File: src/rtl/systolic_result_drain_pkg.sv
// Shared definitions for the systolic matrix-multiply top and its result drain:
// drain state encoding, accumulator width derivation and flat-vector element select.
`ifndef SYSTOLIC_RESULT_DRAIN_PKG_SV
`define SYSTOLIC_RESULT_DRAIN_PKG_SV

// Element (row,col) of an N x N matrix packed row-major into a flat vector of width-w fields.
`define DRAIN_ELEM(vec, row, col, n, w) vec[((row) * (n) + (col)) * (w) +: (w)]

package systolic_result_drain_pkg;

  typedef enum logic {
    DRAIN_IDLE   = 1'b0,
    DRAIN_STREAM = 1'b1
  } drain_state_e;

  // Accumulator width: full product plus headroom for N additions.
  function automatic int unsigned drain_acc_w(input int unsigned bit_w, input int unsigned n);
    return 2 * bit_w + unsigned'($clog2(n));
  endfunction

  // Row/column index width, at least one bit.
  function automatic int unsigned drain_idx_w(input int unsigned n);
    return (n > 1) ? unsigned'($clog2(n)) : 1;
  endfunction

endpackage

`endif

File: src/rtl/systolic_result_drain_sat.sv
// Combinational ACC_W -> OUT_W result reducer: truncation by default,
// saturation to 2^OUT_W-1 when DRAIN_SAT_EN is defined.
module drain_sat #(
  parameter int unsigned ACC_W = 10,
  parameter int unsigned OUT_W = 8
) (
  input  logic [ACC_W-1:0] acc_i,
  output logic [OUT_W-1:0] data_c
);

`ifdef DRAIN_SAT_EN
  localparam logic [ACC_W-1:0] MAX_VAL = ACC_W'({OUT_W{1'b1}});

  assign data_c = (acc_i > MAX_VAL) ? {OUT_W{1'b1}} : acc_i[OUT_W-1:0];
`else
  assign data_c = acc_i[OUT_W-1:0];

  // Upper accumulator bits are deliberately discarded by truncation.
  if (ACC_W > OUT_W) begin : g_trunc
    logic unused_hi;
    assign unused_hi = ^acc_i[ACC_W-1:OUT_W];
  end
`endif

endmodule

File: src/rtl/systolic_result_drain.sv
// Snapshots the N x N PE accumulators on done and streams them row-major over valid/ready.
// Optional saturation of each element is enabled with `define DRAIN_SAT_EN.
module systolic_result_drain
  import systolic_result_drain_pkg::*;
#(
  parameter int unsigned N     = 3,
  parameter int unsigned BIT_W = 4,
  parameter int unsigned ACC_W = drain_acc_w(BIT_W, N),
  parameter int unsigned OUT_W = 8,
  localparam int unsigned RC_W = drain_idx_w(N)
) (
  input  logic                   clk,
  input  logic                   rst_n,
  input  logic                   done,
  input  logic [N*N*ACC_W-1:0]   acc_flat,
  output logic [OUT_W-1:0]       out_data,
  output logic [RC_W-1:0]        out_row,
  output logic [RC_W-1:0]        out_col,
  output logic                   out_valid,
  input  logic                   out_ready,
  output logic                   out_last,
  output logic                   busy,
  output logic                   drain_done,
  output logic                   overrun
);

  localparam logic [RC_W-1:0] LAST_IDX = RC_W'(N - 1);

  drain_state_e           state_q, state_d;
  logic [RC_W-1:0]        row_q, row_d, col_q, col_d;
  logic [N*N*ACC_W-1:0]   buf_q, buf_d;
  logic [OUT_W-1:0]       data_q, data_d;
  logic                   last_q, last_d;
  logic                   dd_q, dd_d;
  logic                   ovr_q, ovr_d;
  logic                   capture, load, hs;
  logic [ACC_W-1:0]       elem;
  logic [OUT_W-1:0]       elem_red_c;

  assign hs = (state_q == DRAIN_STREAM) && out_ready;

  // Next state, index counters and status flags.
  always_comb begin
    state_d = state_q;
    row_d   = row_q;
    col_d   = col_q;
    dd_d    = 1'b0;
    ovr_d   = ovr_q;
    capture = 1'b0;
    load    = 1'b0;
    case (state_q)
      DRAIN_IDLE: begin
        if (done) begin
          capture = 1'b1;
          load    = 1'b1;
          state_d = DRAIN_STREAM;
          row_d   = '0;
          col_d   = '0;
        end
      end
      DRAIN_STREAM: begin
        if (hs && last_q) begin
          dd_d  = 1'b1;
          row_d = '0;
          col_d = '0;
          // A done coinciding with the final handshake restarts without a bubble.
          if (done) begin
            capture = 1'b1;
            load    = 1'b1;
          end else begin
            state_d = DRAIN_IDLE;
          end
        end else begin
          if (done) ovr_d = 1'b1;
          if (hs) begin
            load = 1'b1;
            if (col_q == LAST_IDX) begin
              col_d = '0;
              row_d = row_q + RC_W'(1);
            end else begin
              col_d = col_q + RC_W'(1);
            end
          end
        end
      end
      default: state_d = DRAIN_IDLE;
    endcase
  end

  // The element presented next comes straight from acc_flat on capture, else from the snapshot.
  assign buf_d  = capture ? acc_flat : buf_q;
  assign elem   = capture ? acc_flat[ACC_W-1:0] : `DRAIN_ELEM(buf_q, row_d, col_d, N, ACC_W);
  assign data_d = load ? elem_red_c : ((state_d == DRAIN_IDLE) ? '0 : data_q);
  assign last_d = (state_d == DRAIN_STREAM) && (row_d == LAST_IDX) && (col_d == LAST_IDX);

  drain_sat #(
    .ACC_W (ACC_W),
    .OUT_W (OUT_W)
  ) u_sat (
    .acc_i  (elem),
    .data_c (elem_red_c)
  );

  always_ff @(posedge clk or negedge rst_n) begin
    if (!rst_n) begin
      state_q <= DRAIN_IDLE;
      row_q   <= '0;
      col_q   <= '0;
      buf_q   <= '0;
      data_q  <= '0;
      last_q  <= 1'b0;
      dd_q    <= 1'b0;
      ovr_q   <= 1'b0;
    end else begin
      state_q <= state_d;
      row_q   <= row_d;
      col_q   <= col_d;
      buf_q   <= buf_d;
      data_q  <= data_d;
      last_q  <= last_d;
      dd_q    <= dd_d;
      ovr_q   <= ovr_d;
    end
  end

  assign out_valid  = (state_q == DRAIN_STREAM);
  assign busy       = (state_q == DRAIN_STREAM);
  assign out_data   = data_q;
  assign out_row    = row_q;
  assign out_col    = col_q;
  assign out_last   = last_q;
  assign drain_done = dd_q;
  assign overrun    = ovr_q;

endmodule

File: config.mk
export PLATFORM = ihp-sg13g2
export DESIGN_NAME = systolic_result_drain
export DESIGN_NICKNAME = d
export VERILOG_FILES = /design/src/rtl/systolic_result_drain_pkg.sv /design/src/rtl/systolic_result_drain_sat.sv /design/src/rtl/systolic_result_drain.sv
export SDC_FILE = /design/constraint.sdc
export NUM_CORES = 1
export LEC_CHECK = 0
export BUFFER_PORTS_ARGS = -buffer_cell sg13g2_buf_2
export CORE_ASPECT_RATIO = 1.75
export CORE_UTILIZATION = 50
export CTS_CLUSTER_DIAMETER = 80
export CTS_CLUSTER_SIZE = 8
export DETAILED_ROUTE_END_ITERATION = 10
export PLACE_DENSITY_LB_ADDON = 0.05
export SLEW_MARGIN = 20
export SYNTH_ARGS = -nofsm -noshare
export SYNTH_HDL_FRONTEND = slang
export SYNTH_SLANG_ARGS = --single-unit
File: constraint.sdc
create_clock -name clk -period 1.95 [get_ports clk]
set_clock_uncertainty 0.1 [all_clocks]
set_input_delay 0.39 -clock clk [delete_from_list [all_inputs] [get_ports clk]]
set_output_delay 0.39 -clock clk [all_outputs]
set_load 0.05 [all_outputs]
After elaboration in Yosys (flattened, before gate mapping)
Index checks and enable logic that the tools add are counted.
{"block": "word_totals", "memories": 0, "ramBits": 0, "latchBits": 0, "out_inout_bits": 17, "mem_bits_ro": 0, "regBits": 106}
{"block": "classes", "n_shift": 1, "magnitude_cmp": 0, "n_bitwise": 2, "n_mux": 23, "add_sub_neg": 3, "n_div": 0, "n_mul": 2, "n_reduce_logical": 5, "n_eq_ne": 4}
{"operator": "$shiftx A90 B10 Y8", "count": 1}
{"operator": "$mux W8", "count": 3}
{"operator": "$mux W2", "count": 8}
{"operator": "$mul A5 B3 Y8 const B", "count": 1}
{"operator": "$pmux W2 S2", "count": 2}
{"operator": "$mux W1", "count": 7}
{"operator": "$eq A2 B2 Y1 const B", "count": 3}
{"operator": "$pmux W1 S2", "count": 3}
{"operator": "$add A4 B2 Y5", "count": 1}
{"operator": "$add A2 B1 Y2 const B", "count": 2}
{"operator": "$logic_and A1 B1 Y1", "count": 4}
{"operator": "$mul A2 B2 Y4 const B", "count": 1}
{"operator": "$reduce_and A3 Y1", "count": 1}
{"operator": "$ne A2 B1 Y1 const B", "count": 1}
{"operator": "$not A1 Y1", "count": 2}

Logic depth before layout (Yosys ltp)
Gate-level depths: netlist of the first run.
{"block": "depth", "word_depth": 11, "depth_mapped": 11, "mapped_depth_nobuf": 8}

Modules after synthesis
A second synthesis of the first run with hierarchy kept.
{"block": "hier_totals", "hier_cells": 503, "area_unflattened_um2": 9778.6}
{"module": "systolic_result_drain", "cells_each": 495, "instances": 1, "seq_area_each_um2": 5192.8, "area_each_um2": 9720.6}
{"module": "drain_sat", "cells_each": 8, "instances": 1, "seq_area_each_um2": 0.0, "area_each_um2": 58.1}

Worst setup path after synthesis of the first run
No wires, ideal clock.
{"block": "synth_path", "path_type": "reg2reg", "from": "register col_q[1] (netlist: out_col[1])", "to": "register data_q[3] (netlist: out_data[3])", "slack_ns": 0.134, "synth_period_minus_slack_ns": 1.816, "n_path_buf": 3, "stages_incl_launch_ff": 12, "setup_ns": 0.139, "t_arrival_ns": 1.578, "path_cell_list": "dfrbpq_1 buf_8 nor2b_2 mux2_1 a21oi_2 inv_4 or2_1 o21ai_1 buf_8 buf_16 a221oi_1 a221oi_1"}
{"block": "synth_between", "elab_chain_cells": 11}
{"element": "start, declared", "line_no": "systolic_result_drain.sv:30", "rtl": "logic [RC_W-1:0] row_q, row_d, col_q, col_d;"}
{"element": "start signal, assigned", "line_no": "systolic_result_drain.sv:117", "rtl": "col_q <= col_d;"}
{"element": "$eq A2 B2 Y1", "line_no": "systolic_result_drain.sv:77", "rtl": "if (col_q == LAST_IDX) begin"}
{"element": "$mux W2", "line_no": "systolic_result_drain.sv:77"}
{"element": "$mux W2", "line_no": "systolic_result_drain.sv:75", "rtl": "if (hs) begin"}
{"element": "$mux W2", "line_no": "systolic_result_drain.sv:62", "rtl": "if (hs && last_q) begin"}
{"element": "$pmux W2 S2", "line_no": "systolic_result_drain.sv:51", "rtl": "case (state_q)"}
{"element": "$mul A2 B2 Y4 (no source line)"}
{"element": "$add A4 B2 Y5 (no source line) (*)"}
{"element": "$mul A5 B3 Y8 (no source line) (*)"}
{"element": "$shiftx A90 B10 Y8 (no source line) (*)"}
{"element": "$mux W8 (no source line) (*)"}
{"element": "$mux W8 (*)", "line_no": "systolic_result_drain.sv:93", "rtl": "assign data_d = load ? elem_red_c : ((state_d == DRAIN_IDLE) ? '0 : data_q);"}
{"element": "end signal, assigned", "line_no": "systolic_result_drain.sv:119", "rtl": "data_q <= data_d;"}
{"element": "end, declared", "line_no": "systolic_result_drain.sv:32", "rtl": "logic [OUT_W-1:0] data_q, data_d;"}
Every way passes the cells marked *; elsewhere a longest branch is shown, timed or not.
A chain may end at the register's enable or synchronous reset.

Final worst setup path of the first run
{"block": "layout_path", "from": "register col_q[1] (netlist: out_col[1])", "to": "register data_q[6] (netlist: out_data[6])"}
The elaborated chain is that of the path after synthesis.

==> metrics.md, run 1 <==
| Metric | Value |
|---|---|
| Vias in the first global route | `3905` |
| Setup total negative slack | `0 ps` |
| Metal3 wire len | `7.383 mm` |
| Wire length on Metal2 | `9.023 mm` |
| Number of port buffers | `92` |
| Max_slew headroom | `87.92%` |
| Vias | `3598` |
| Synth area leader | `dfrbpq_1` |
| Cell Area, Synth | `8134 µm²` |
| Area grow syn2layout | `23.87%` |
| Max Cap Violations | `0` |
| Vias per cell | `6.483` |
| WP data arrival | `1880 ps` |
| Fin. Hold Viols | `0` |
| Ant. Diodes | `0` |
| Routed Antenna Nets | `0` |
| Final setup fails | `0` |
| Leakage | `0.4384 µW` |
| CTS Buf Count | `17` |
| First-pass GRT wire length | `26.73 mm` |
| Syn Area/Cell | `21.07 µm²` |
| H-tree levels | `4` |
| Worst hold path depth | `3` |
| Sequential fraction of the synthesis area | `53.00%` |
| Core area | `15970 µm²` |
| Worst Slack Setup Final | `125.5 ps` |
| Chip width | `131.4 µm` |
| Failing checks | `max-fanout violations` |
| Syn nets | `480` |
| Yosys reg bits | `88` |
| Required time worst endpoint | `2010 ps` |
| # rows | `44` |
| Reg2reg path depth | `10` |
| Ranking of synthesized cells by area | `dfrbpq_1, mux2_1, a221oi_1` |
| GR Overflow Total | `0` |
| Initial Util | `50.94%` |
| Period utilisation layout | `93.56%` |
| Drt pass-1 iters | `4` |
| Final core occ | `63.10%` |
| Slew Viols, Final | `0` |
| Post-DP Area | `9252 µm²` |
| Die Y | `203.7 µm` |
| Status | `finished, violations left` |
| Metal4 wire length | `737 µm` |
| Top delay family on crit path | `compound AO/OA/AOI/OAI gates` |
| F_max | `548.1 MHz` |
| CP endpoint kind | `flip-flop` |
| Max Buffers Root-to-Sink | `2` |
| WL/cell | `30.95 µm` |
| Die ar. | `26770 µm²` |
| Clock Latency Late Sink | `300 ps` |
| Hold Crit Start | `acc_flat[4]` |
| CTS tree | `done` |
| Crit path buf inv count | `3` |
| I/O pin total | `111` |
| Worst R2R End | `out_data[6]` |
| Hold Path End | `buf_q[4]` |
| Synth warnings | `1` |
| Most common cell on crit path | `a221oi_1` |
| Tot Pwr | `7928 µW` |
| Hold Path Class | `in2reg` |
| Synth cell types | `33` |
| DR top layer | `Metal5` |
| GRT Overall Usage | `9.150%` |
| Slowest cell on the critical path | `a221oi_1` |
| # hold bufs at CTS | `0` |
| CTS root buf | `buf_8` |
| Largest net degree at the start of global routing | `17` |
| Top-area cell type share of the netlist area | `53.00%` |
| Synth cell count leaders | `dfrbpq_1, mux2_1, a221oi_1` |
| R2R Setup Slk | `130 ps` |
| Share of cells above drive strength 1 | `26.31%` |
| Clock Sinks | `88` |
| Final wirelength | `17.18 mm` |
| CP max stage delay | `290 ps` |
| Crit-path cells | `nor2b_2 > mux2_1 > a21oi_2 > inv_4 > buf_1 > nor4_1 > nor3_1 > a221oi_1 > buf_2 > a221oi_1` |
| CP Class | `reg2reg` |
| Initial antenna violation count | `0` |
| Tmin final | `1824 ps` |
| PwrDens | `786.9 nW/µm²` |
| DRT iter0 DRCs | `255` |
| Most frequent cell after synthesis | `dfrbpq_1` |
| Worst Setup Start Kind | `flip-flop` |
| Top_reg_cell synth | `dfrbpq_1` |
| DR DRC count | `0` |
| Setup WS pre-CTS | `-107.5 ps` |
| Max-fanout violation count | `1` |
| Crit-path max FO | `7` |
| Detailed placement HPWL | `13.45 mm` |
| RR Startpoint | `out_col[1]` |
| # nets final | `643` |
| Pin slew with the least headroom to its limit | `302.8 ps` |
| Post-route cell area | `10080 µm²` |
| Worst-path clk slew | `30 ps` |
| Unrepaired setup endpoints after global routing | `false` |
| Synthesized instance count | `386` |
| VDD IR max | `13.12 mV` |
| GP Congestion | `0.5219` |
| # Taps | `0` |
[cells by family (layout without fill, tap and decap cells)]
kind of cell | Yosys count | in the layout | share of synthesized area [%]
DFF | 88 | 88 | 53.00
buffers and inverters | 46 | 215 | 6.290
xor gates and xnor gates | 2 | 2 | 0.3569
AOI/OAI and AO/OA | 97 | 97 | 14.41
muxes | 74 | 74 | 16.51
and+or+nand+nor | 79 | 79 | 9.436
[flip-flops by register name, indices dropped and copies added (netlist names)]
signal	count
buf_q	72
busy	1
drain_done	1
out_col	2
out_data	8
out_last	1
out_row	2
overrun	1
[worst max path at each step]
stage          startpoint           to  slack [ps]  depth (start not counted)
2_1_floorplan  out_col[1]  out_data[3]         130                         11
5_1_grt              busy  out_data[6]           3                         10
3_3_place_gp    out_ready  out_data[6]         -70                         11
3_5_place_dp    out_ready  out_data[6]        -110                         11
4_1_cts              busy  out_data[6]          30                         10
6_report       out_col[1]  out_data[6]         130                         10
[power by group]
group | internal [µW] | switching (µW)
Sequential | 3560 | 319
Combinational | 1110 | 1130
Clock | 1240 | 558
[placed cells by master (no fill, tap or decap), types with 15 or more instances in the layout]
cell      count
o21ai_1      21
mux2_1       74
a21o_1       18
inv_1        15
buf_16       16
a21oi_1      15
dfrbpq_1     87
a221oi_1     40
buf_1        63
buf_2       112
[through the flow]
| step | hold slack, ps | cells |
|---|---|---|
| after global placement | 177.4 | 527 |
| after CTS | 148.1 | 552 |
| final | 170.9 | 555 |
| after floorplan | 181.2 | 386 |
| after global routing | 132.5 | 555 |
| after detailed placement | 174.1 | 527 |
[per-layer routing]
metal	track usage (%)	vias up
Metal1	-	1859
Metal2	23.93	1652
Metal3	13.78	83
Metal4	0.1576	4
Metal5	0	-
[repair_timing]
item | CTS | global route
setup buffers | 0 | 3
gates resized for setup | 0 | 3
setup endpoints to repair | 0 | 8
[cell type report]
class	instances	area, µm²
clock buffers	17	749.3
clock inverters	8	43.55
fillers	793	5891
inverters	9	56.25
multi-input cells	252	3317
flip-flops and latches	88	4313
repair buffers	181	1597
[worst reg2reg max path, delay by kind of cell, from the launching register on]
kind,cells,stage delay (ps)
compound gates,3,500
simple gates,3,370
buf+inv,3,350
mux,1,190
flops,1,180
(Power assumes the default switching activity.)
==> run 2, diff against run 1 <==
--- a/config.mk
+++ b/config.mk
@@ -11,6 +11,7 @@
 export CTS_CLUSTER_DIAMETER = 80
 export CTS_CLUSTER_SIZE = 8
 export DETAILED_ROUTE_END_ITERATION = 10
+export GPL_TIMING_DRIVEN = 0
 export PLACE_DENSITY_LB_ADDON = 0.05
 export SLEW_MARGIN = 20
 export SYNTH_ARGS = -nofsm -noshare
==> metrics.md, run 2 (synthesized netlist as in run 1, its figures left out) <==
| Metric | Value |
|---|---|
| CTS root buf | `buf_8` |
| Die ar. | `26770 µm² (unchanged)` |
| Max-fanout violation count | `1 (unchanged)` |
| H-tree levels | `4 (unchanged)` |
| Clock Sinks | `88 (unchanged)` |
| CTS tree | `done` |
| Core area | `15970 µm² (unchanged)` |
| Largest net degree at the start of global routing | `17 (unchanged)` |
| Required time worst endpoint | `1990 ps (-20 ps)` |
| # rows | `44 (unchanged)` |
| Final core occ | `65.34% (+2.2 points)` |
| Initial Util | `50.94% (unchanged)` |
| Period utilisation layout | `95.85% (+2.3 points)` |
| Vias per cell | `6.884 (+6.2%)` |
| Chip width | `131.4 µm (unchanged)` |
| First-pass GRT wire length | `29.67 mm (+11%)` |
| Final wirelength | `19.96 mm (+16%)` |
| GR Overflow Total | `0 (unchanged)` |
| Pint | `6105 µW (+3.2%)` |
| CP endpoint kind | `flip-flop` |
| Routed Antenna Nets | `0 (unchanged)` |
| Leakage | `0.4225 µW (-3.6%)` |
| WL/cell | `35.71 µm (+15%)` |
| Initial antenna violation count | `0 (unchanged)` |
| Failing checks | `max-fanout violations` |
| Ant. Diodes | `0 (unchanged)` |
| DRT iter0 DRCs | `364 (+43%)` |
| Vias | `3848 (+6.9%)` |
| Worst Setup Start Kind | `flip-flop` |
| Share of cells above drive strength 1 | `30.05% (+3.7 points)` |
| Number of port buffers | `90 (-2.2%)` |
| CP Class | `reg2reg` |
| Metal3 wire len | `8.230 mm (+11%)` |
| NetSw | `2190 µW (+8.9%)` |
| Tot Pwr | `8295 µW (+4.6%)` |
| GP Congestion | `0.5230 (+0.21%)` |
| Worst-path clk slew | `30 ps (about the same)` |
| Drt pass-1 iters | `5 (+1)` |
| Slew Viols, Final | `0 (unchanged)` |
| PwrDens | `795.1 nW/µm² (+1.0%)` |
| DR DRC count | `0 (unchanged)` |
| WP data arrival | `1910 ps (+30 ps)` |
| Unrepaired setup endpoints after global routing | `true` |
| Metal4 wire length | `1.697 mm (+130%)` |
| Vias in the first global route | `4010 (+2.7%)` |
| VDD IR max | `8.475 mV (-35%)` |
| Detailed placement HPWL | `15.18 mm (+13%)` |
| Most frequent cells in the layout | `buf_2, dfrbpq_1, mux2_1, buf_1, a221oi_1` |
| # Taps | `0 (unchanged)` |
| # hold bufs at CTS | `0 (unchanged)` |
| Pin slew with the least headroom to its limit | `318.2 ps (+15.39 ps)` |
| Hold Path Class | `in2reg` |
| Sw Share | `26.40% (+1.0 points)` |
| Most common cell after layout, fill and taps aside | `buf_2` |
| Tmin final | `1869 ps (+44.66 ps)` |
| Fillers | `798 (+0.63%)` |
| Clk pwr share | `21.8% (-0.9 points)` |
| Area grow syn2layout | `28.26%` |
| Crit-path max FO | `8 (+1)` |
| Final setup fails | `0 (unchanged)` |
| I/O pin total | `111 (unchanged)` |
| # nets final | `647 (+0.62%)` |
| CTS Buf Count | `17 (unchanged)` |
| Fin. Hold Viols | `0 (unchanged)` |
| Max reg flops | `72 (unchanged)` |
| GRT Overall Usage | `10.47% (+1.3 points)` |
| Max Buffers Root-to-Sink | `2 (unchanged)` |
| Most flops, register | `buf_q` |
| Wire length on Metal2 | `9.955 mm (+10%)` |
| Sequential share of power | `46.9% (-2.1 points)` |
| Status | `finished, violations left` |
| Max Cap Violations | `0 (unchanged)` |
| Die Y | `203.7 µm (unchanged)` |
| Comb power frac | `31.3% (+2.9 points)` |
| F_max | `535.0 MHz (-2.4%)` |
| Clock Latency Late Sink | `300 ps (about the same)` |
| Max_slew headroom | `87.31% (-0.61 points)` |
-- run 2: power groups by stage --
stage	sequential, µW	combinational, µW	clock [µW]
final	3890	2600	1810
after global routing	3960	2780	1900
after CTS	3890	2430	1820
after detailed placement	3910	2310	0
after global placement	3900	2180	0
after floorplan	3880	1530	0
-- run 2: per-layer routing --
| metal | global-route usage, % | share of wire [%] | vias up |
|---|---|---|---|
| Metal1 | - | - | 1877 |
| Metal2 | 27.45 | 50 | 1755 |
| Metal3 | 14.68 | 41 | 203 |
| Metal4 | 1.558 | 8.5 | 13 |
| Metal5 | 0 | 0.40 | - |
-- run 2: final timing paths --
check | depth (start not counted) | slack, ps | end | from
worst min register to register | 1 | 180 | overrun | overrun
min in group asynchronous | 3 | 460 | out_data[7] | rst_n
worst max register to register | 12 | 80 | out_data[6] | busy
worst max-delay path | 12 | 80 | out_data[6] | busy
worst min-delay path | 2 | 180 | buf_q[12] | acc_flat[12]
max in group asynchronous | 5 | 750 | buf_q[41] | rst_n
-- run 2: worst max-delay path: stages, from the launching register on --
cell and delay (ps):
dfrbpq_2 210, buf_8 90, buf_8 80, nand2b_2 40
buf_8 80, buf_8 80, a21oi_2 70, nor2_2 110
and3_1 140, buf_1 180, nor3_1 80, a221oi_1 290
a221oi_1 160
-- run 2: timing repair --
| item | in CTS | in global routing |
|---|---|---|
| endpoints found under the setup margin | 48 | 49 |
| pin swaps | 11 | 22 |
| setup buffers | 8 | 11 |
| gates resized for setup | 24 | 27 |
-- run 2: metrics by stage --
step	instance area [µm²]	cells	hold slack, ps	worst slack [ps]	TNS, ps
finish	10430	559	180.5	80.85	0
CTS	10190	548	151.5	1.011	0
global placement	8950	476	175.0	-84.54	-230.8
detailed placement	9241	516	180.1	-923.6	-13320
global route	10430	559	148.2	-3.844	-7.419
floorplan	8134	386	181.2	133.8	0
-- run 2: area by class of cell --
class                   instances  area (µm²)  share of cell area (%)
plain buffers                  36       493.5                   4.730
clock inverters                 8       43.55                  0.4174
multi-input cells             252        3386                   32.45
repair buffers                149        1388                   13.30
clock buffers                  17       749.3                   7.183
flip-flops and latches         88        4315                   41.36
inverters                       9       58.06                  0.5565
==> run 3, diff against run 2 <==
--- a/config.mk
+++ b/config.mk
@@ -8,10 +8,8 @@
 export BUFFER_PORTS_ARGS = -buffer_cell sg13g2_buf_2
 export CORE_ASPECT_RATIO = 1.75
 export CORE_UTILIZATION = 50
-export CTS_CLUSTER_DIAMETER = 80
 export CTS_CLUSTER_SIZE = 8
 export DETAILED_ROUTE_END_ITERATION = 10
-export GPL_TIMING_DRIVEN = 0
 export PLACE_DENSITY_LB_ADDON = 0.05
 export SLEW_MARGIN = 20
 export SYNTH_ARGS = -nofsm -noshare
==> constraint.sdc (replaced) <==
create_clock -name clk -period 2.4 [get_ports clk]
set_clock_uncertainty 0.1 [all_clocks]
set_input_delay 0.48 -clock clk [delete_from_list [all_inputs] [get_ports clk]]
set_output_delay 0.48 -clock clk [all_outputs]
set_load 0.05 [all_outputs]
==> metrics.md, run 3 (synthesized netlist as in run 1, its figures left out) <==
| Metric | Value |
|---|---|
| PwrDens | `644.1 nW/µm² (-19%)` |
| Metal4 Resource Use GR | `0.3326% (-1.2 points)` |
| CP endpoint kind | `flip-flop` |
| GRT Overall Usage | `9.120% (-1.3 points)` |
| Post-Layout Cell Count | `523 (-6.4%)` |
| Area grow syn2layout | `19.70%` |
| Most common cell after layout, fill and taps aside | `buf_2` |
| Worst-path clk slew | `30 ps (about the same)` |
| Multi-input logic area | `3311 µm² (-2.2%)` |
| Initial antenna violation count | `0 (unchanged)` |
| Worst hold path depth | `1 (-1)` |
| Busiest layer in global routing | `Metal2` |
| Final wirelength | `17.23 mm (-14%)` |
| Slew Viols, Final | `0 (unchanged)` |
| First-pass GRT wire length | `26.32 mm (-11%)` |
| Leakage | `0.4563 µW (+8.0%)` |
| Max_slew headroom | `82.90% (-4.4 points)` |
| Required time worst endpoint | `2440 ps (+450 ps)` |
| Hold Path End | `overrun` |
| DRT iter0 DRCs | `222 (-39%)` |
| WL/cell | `32.93 µm (-7.8%)` |
| Tot Pwr | `6271 µW (-24%)` |
| R2R Setup Slk | `360 ps (+280 ps)` |
| Setup Fix Bufs, Post-CTS | `0 (-8)` |
| Hold Path Class | `reg2reg` |
| Vias per cell | `6.736 (-2.1%)` |
| CTS root buf | `buf_8` |
| Metal2 Use GR | `23.77% (-3.7 points)` |
| RR Startpoint | `out_col[1]` |
| Fillers | `815 (+2.1%)` |
| Worst R2R End | `out_data[1]` |
| Max Cap Violations | `0 (unchanged)` |
| Vias | `3523 (-8.4%)` |
| Status | `finished, violations left` |
| Max-fanout violation count | `1 (unchanged)` |
| H-tree levels | `4 (unchanged)` |
| Failing checks | `max-fanout violations` |
| Hold Crit Start | `overrun` |
| Setup total negative slack | `0 ps (unchanged)` |
| Vias in the first global route | `3738 (-6.8%)` |
| Die ar. | `26770 µm² (unchanged)` |
| Final core occ | `60.98% (-4.4 points)` |
| Period utilisation layout | `85.14% (-11 points)` |
| Unrepaired setup endpoints after global routing | `false` |
| # hold bufs at CTS | `0 (unchanged)` |
| Register area | `4311 µm² (about the same)` |
| Most flops, register | `buf_q` |
| Initial Util | `50.94% (unchanged)` |
| CTS Buf Count | `17 (unchanged)` |
| DR DRC count | `0 (unchanged)` |
| Drt pass-1 iters | `4 (-1)` |
| Tmin final | `2043 ps (+174.1 ps)` |
| CP Class | `reg2reg` |
| Metal3 Track Usage GR | `13.66% (-1.0 points)` |
| Max reg flops | `72 (unchanged)` |
| Reg2reg path depth | `10 (-2)` |
| Max Buffers Root-to-Sink | `2 (unchanged)` |
| # nets final | `611 (-5.6%)` |
| Chip width | `131.4 µm (unchanged)` |
| Ant. Diodes | `0 (unchanged)` |
| CTS tree | `done` |
| Core area | `15970 µm² (unchanged)` |
| Most frequent cells in the layout | `buf_2, dfrbpq_1, mux2_1, buf_1, a221oi_1` |
| GP Congestion | `0.5181 (-0.94%)` |
| Pin slew with the least headroom to its limit | `428.8 ps (+110.7 ps)` |
| Worst Setup Start Kind | `flip-flop` |
| Die Y | `203.7 µm (unchanged)` |
| VDD IR max | `7.607 mV (-10%)` |
| F_max | `489.4 MHz (-8.5%)` |
| Placed Cells | `498 (-3.5%)` |
| I/O pin total | `111 (unchanged)` |
| Routed Antenna Nets | `0 (unchanged)` |
| Clock Latency Late Sink | `300 ps (about the same)` |
| Crit-path max FO | `8 (unchanged)` |
| Share of cells above drive strength 1 | `23.71% (-6.3 points)` |
| Crit path from | `out_col[1]` |
| Final setup fails | `0 (unchanged)` |
| # rows | `44 (unchanged)` |
| Largest net degree at the start of global routing | `17 (unchanged)` |
| Number of port buffers | `92 (+2.2%)` |
| Clock Sinks | `88 (unchanged)` |
| Fin. Hold Viols | `0 (unchanged)` |
| Post-CTS Resized | `0 (-100%)` |
| Detailed placement HPWL | `13.52 mm (-11%)` |
| # Taps | `0 (unchanged)` |
| WP data arrival | `2080 ps (+170 ps)` |
| GR Overflow Total | `0 (unchanged)` |
-- run 3: cell types whose count changed in the layout (fill, tap and decap cells not counted), sizes merged --
cell	change
buf	-36
-- run 3: cell type report --
| cell class | instances | share of cell area, % |
|---|---|---|
| multi-input cells | 252 | 34.01 |
| clock buffers | 17 | 7.697 |
| repair buffers | 149 | 12.99 |
| flip-flops and latches | 88 | 44.28 |
| clock inverters | 8 | 0.4473 |
| inverters | 9 | 0.5777 |
-- run 3: routing by layer --
layer	up-vias	part of all wire, %	wire [µm]
Metal1	1798	-	-
Metal2	1591	53	9171
Metal3	126	42	7245
Metal4	8	4.4	755
Metal5	-	0.30	52
-- run 3: worst max-delay path: stages (launching register included) --
cell and delay (ps):
dfrbpq_1 290, nor2b_2 180, mux2_1 180, a21oi_2 130
buf_1 180, buf_1 180, buf_1 140, nand4_1 120
o21ai_1 130, a221oi_1 70, a221oi_1 190
-- run 3: worst max path at each step --
stage / endpoint / slack [ps] / cells after the start
2_1_floorplan: out_data[3] / 580 / 11
6_report: out_data[1] / 360 / 10
4_1_cts: out_data[1] / 410 / 10
3_5_place_dp: out_data[6] / 250 / 9
3_3_place_gp: out_data[6] / 260 / 9
5_1_grt: out_data[1] / 190 / 10
-- run 3: power breakdown --
part,internal (µW),switching (µW),total (µW)
sequential,2890,275,3170
combinational,757,886,1640
clock,1010,452,1460
total,4660,1610,6270
-- run 3: metrics by stage --
step                      area [µm²]  worst slack (ps)  hold WS [ps]
after global placement          8943             259.5         177.5
after detailed placement        8943             250.3         182.4
after CTS                       9736             405.5         191.7
final                           9736             356.7         187.7
after floorplan                 8134             583.8         181.2
after global routing            9736             194.7         198.1
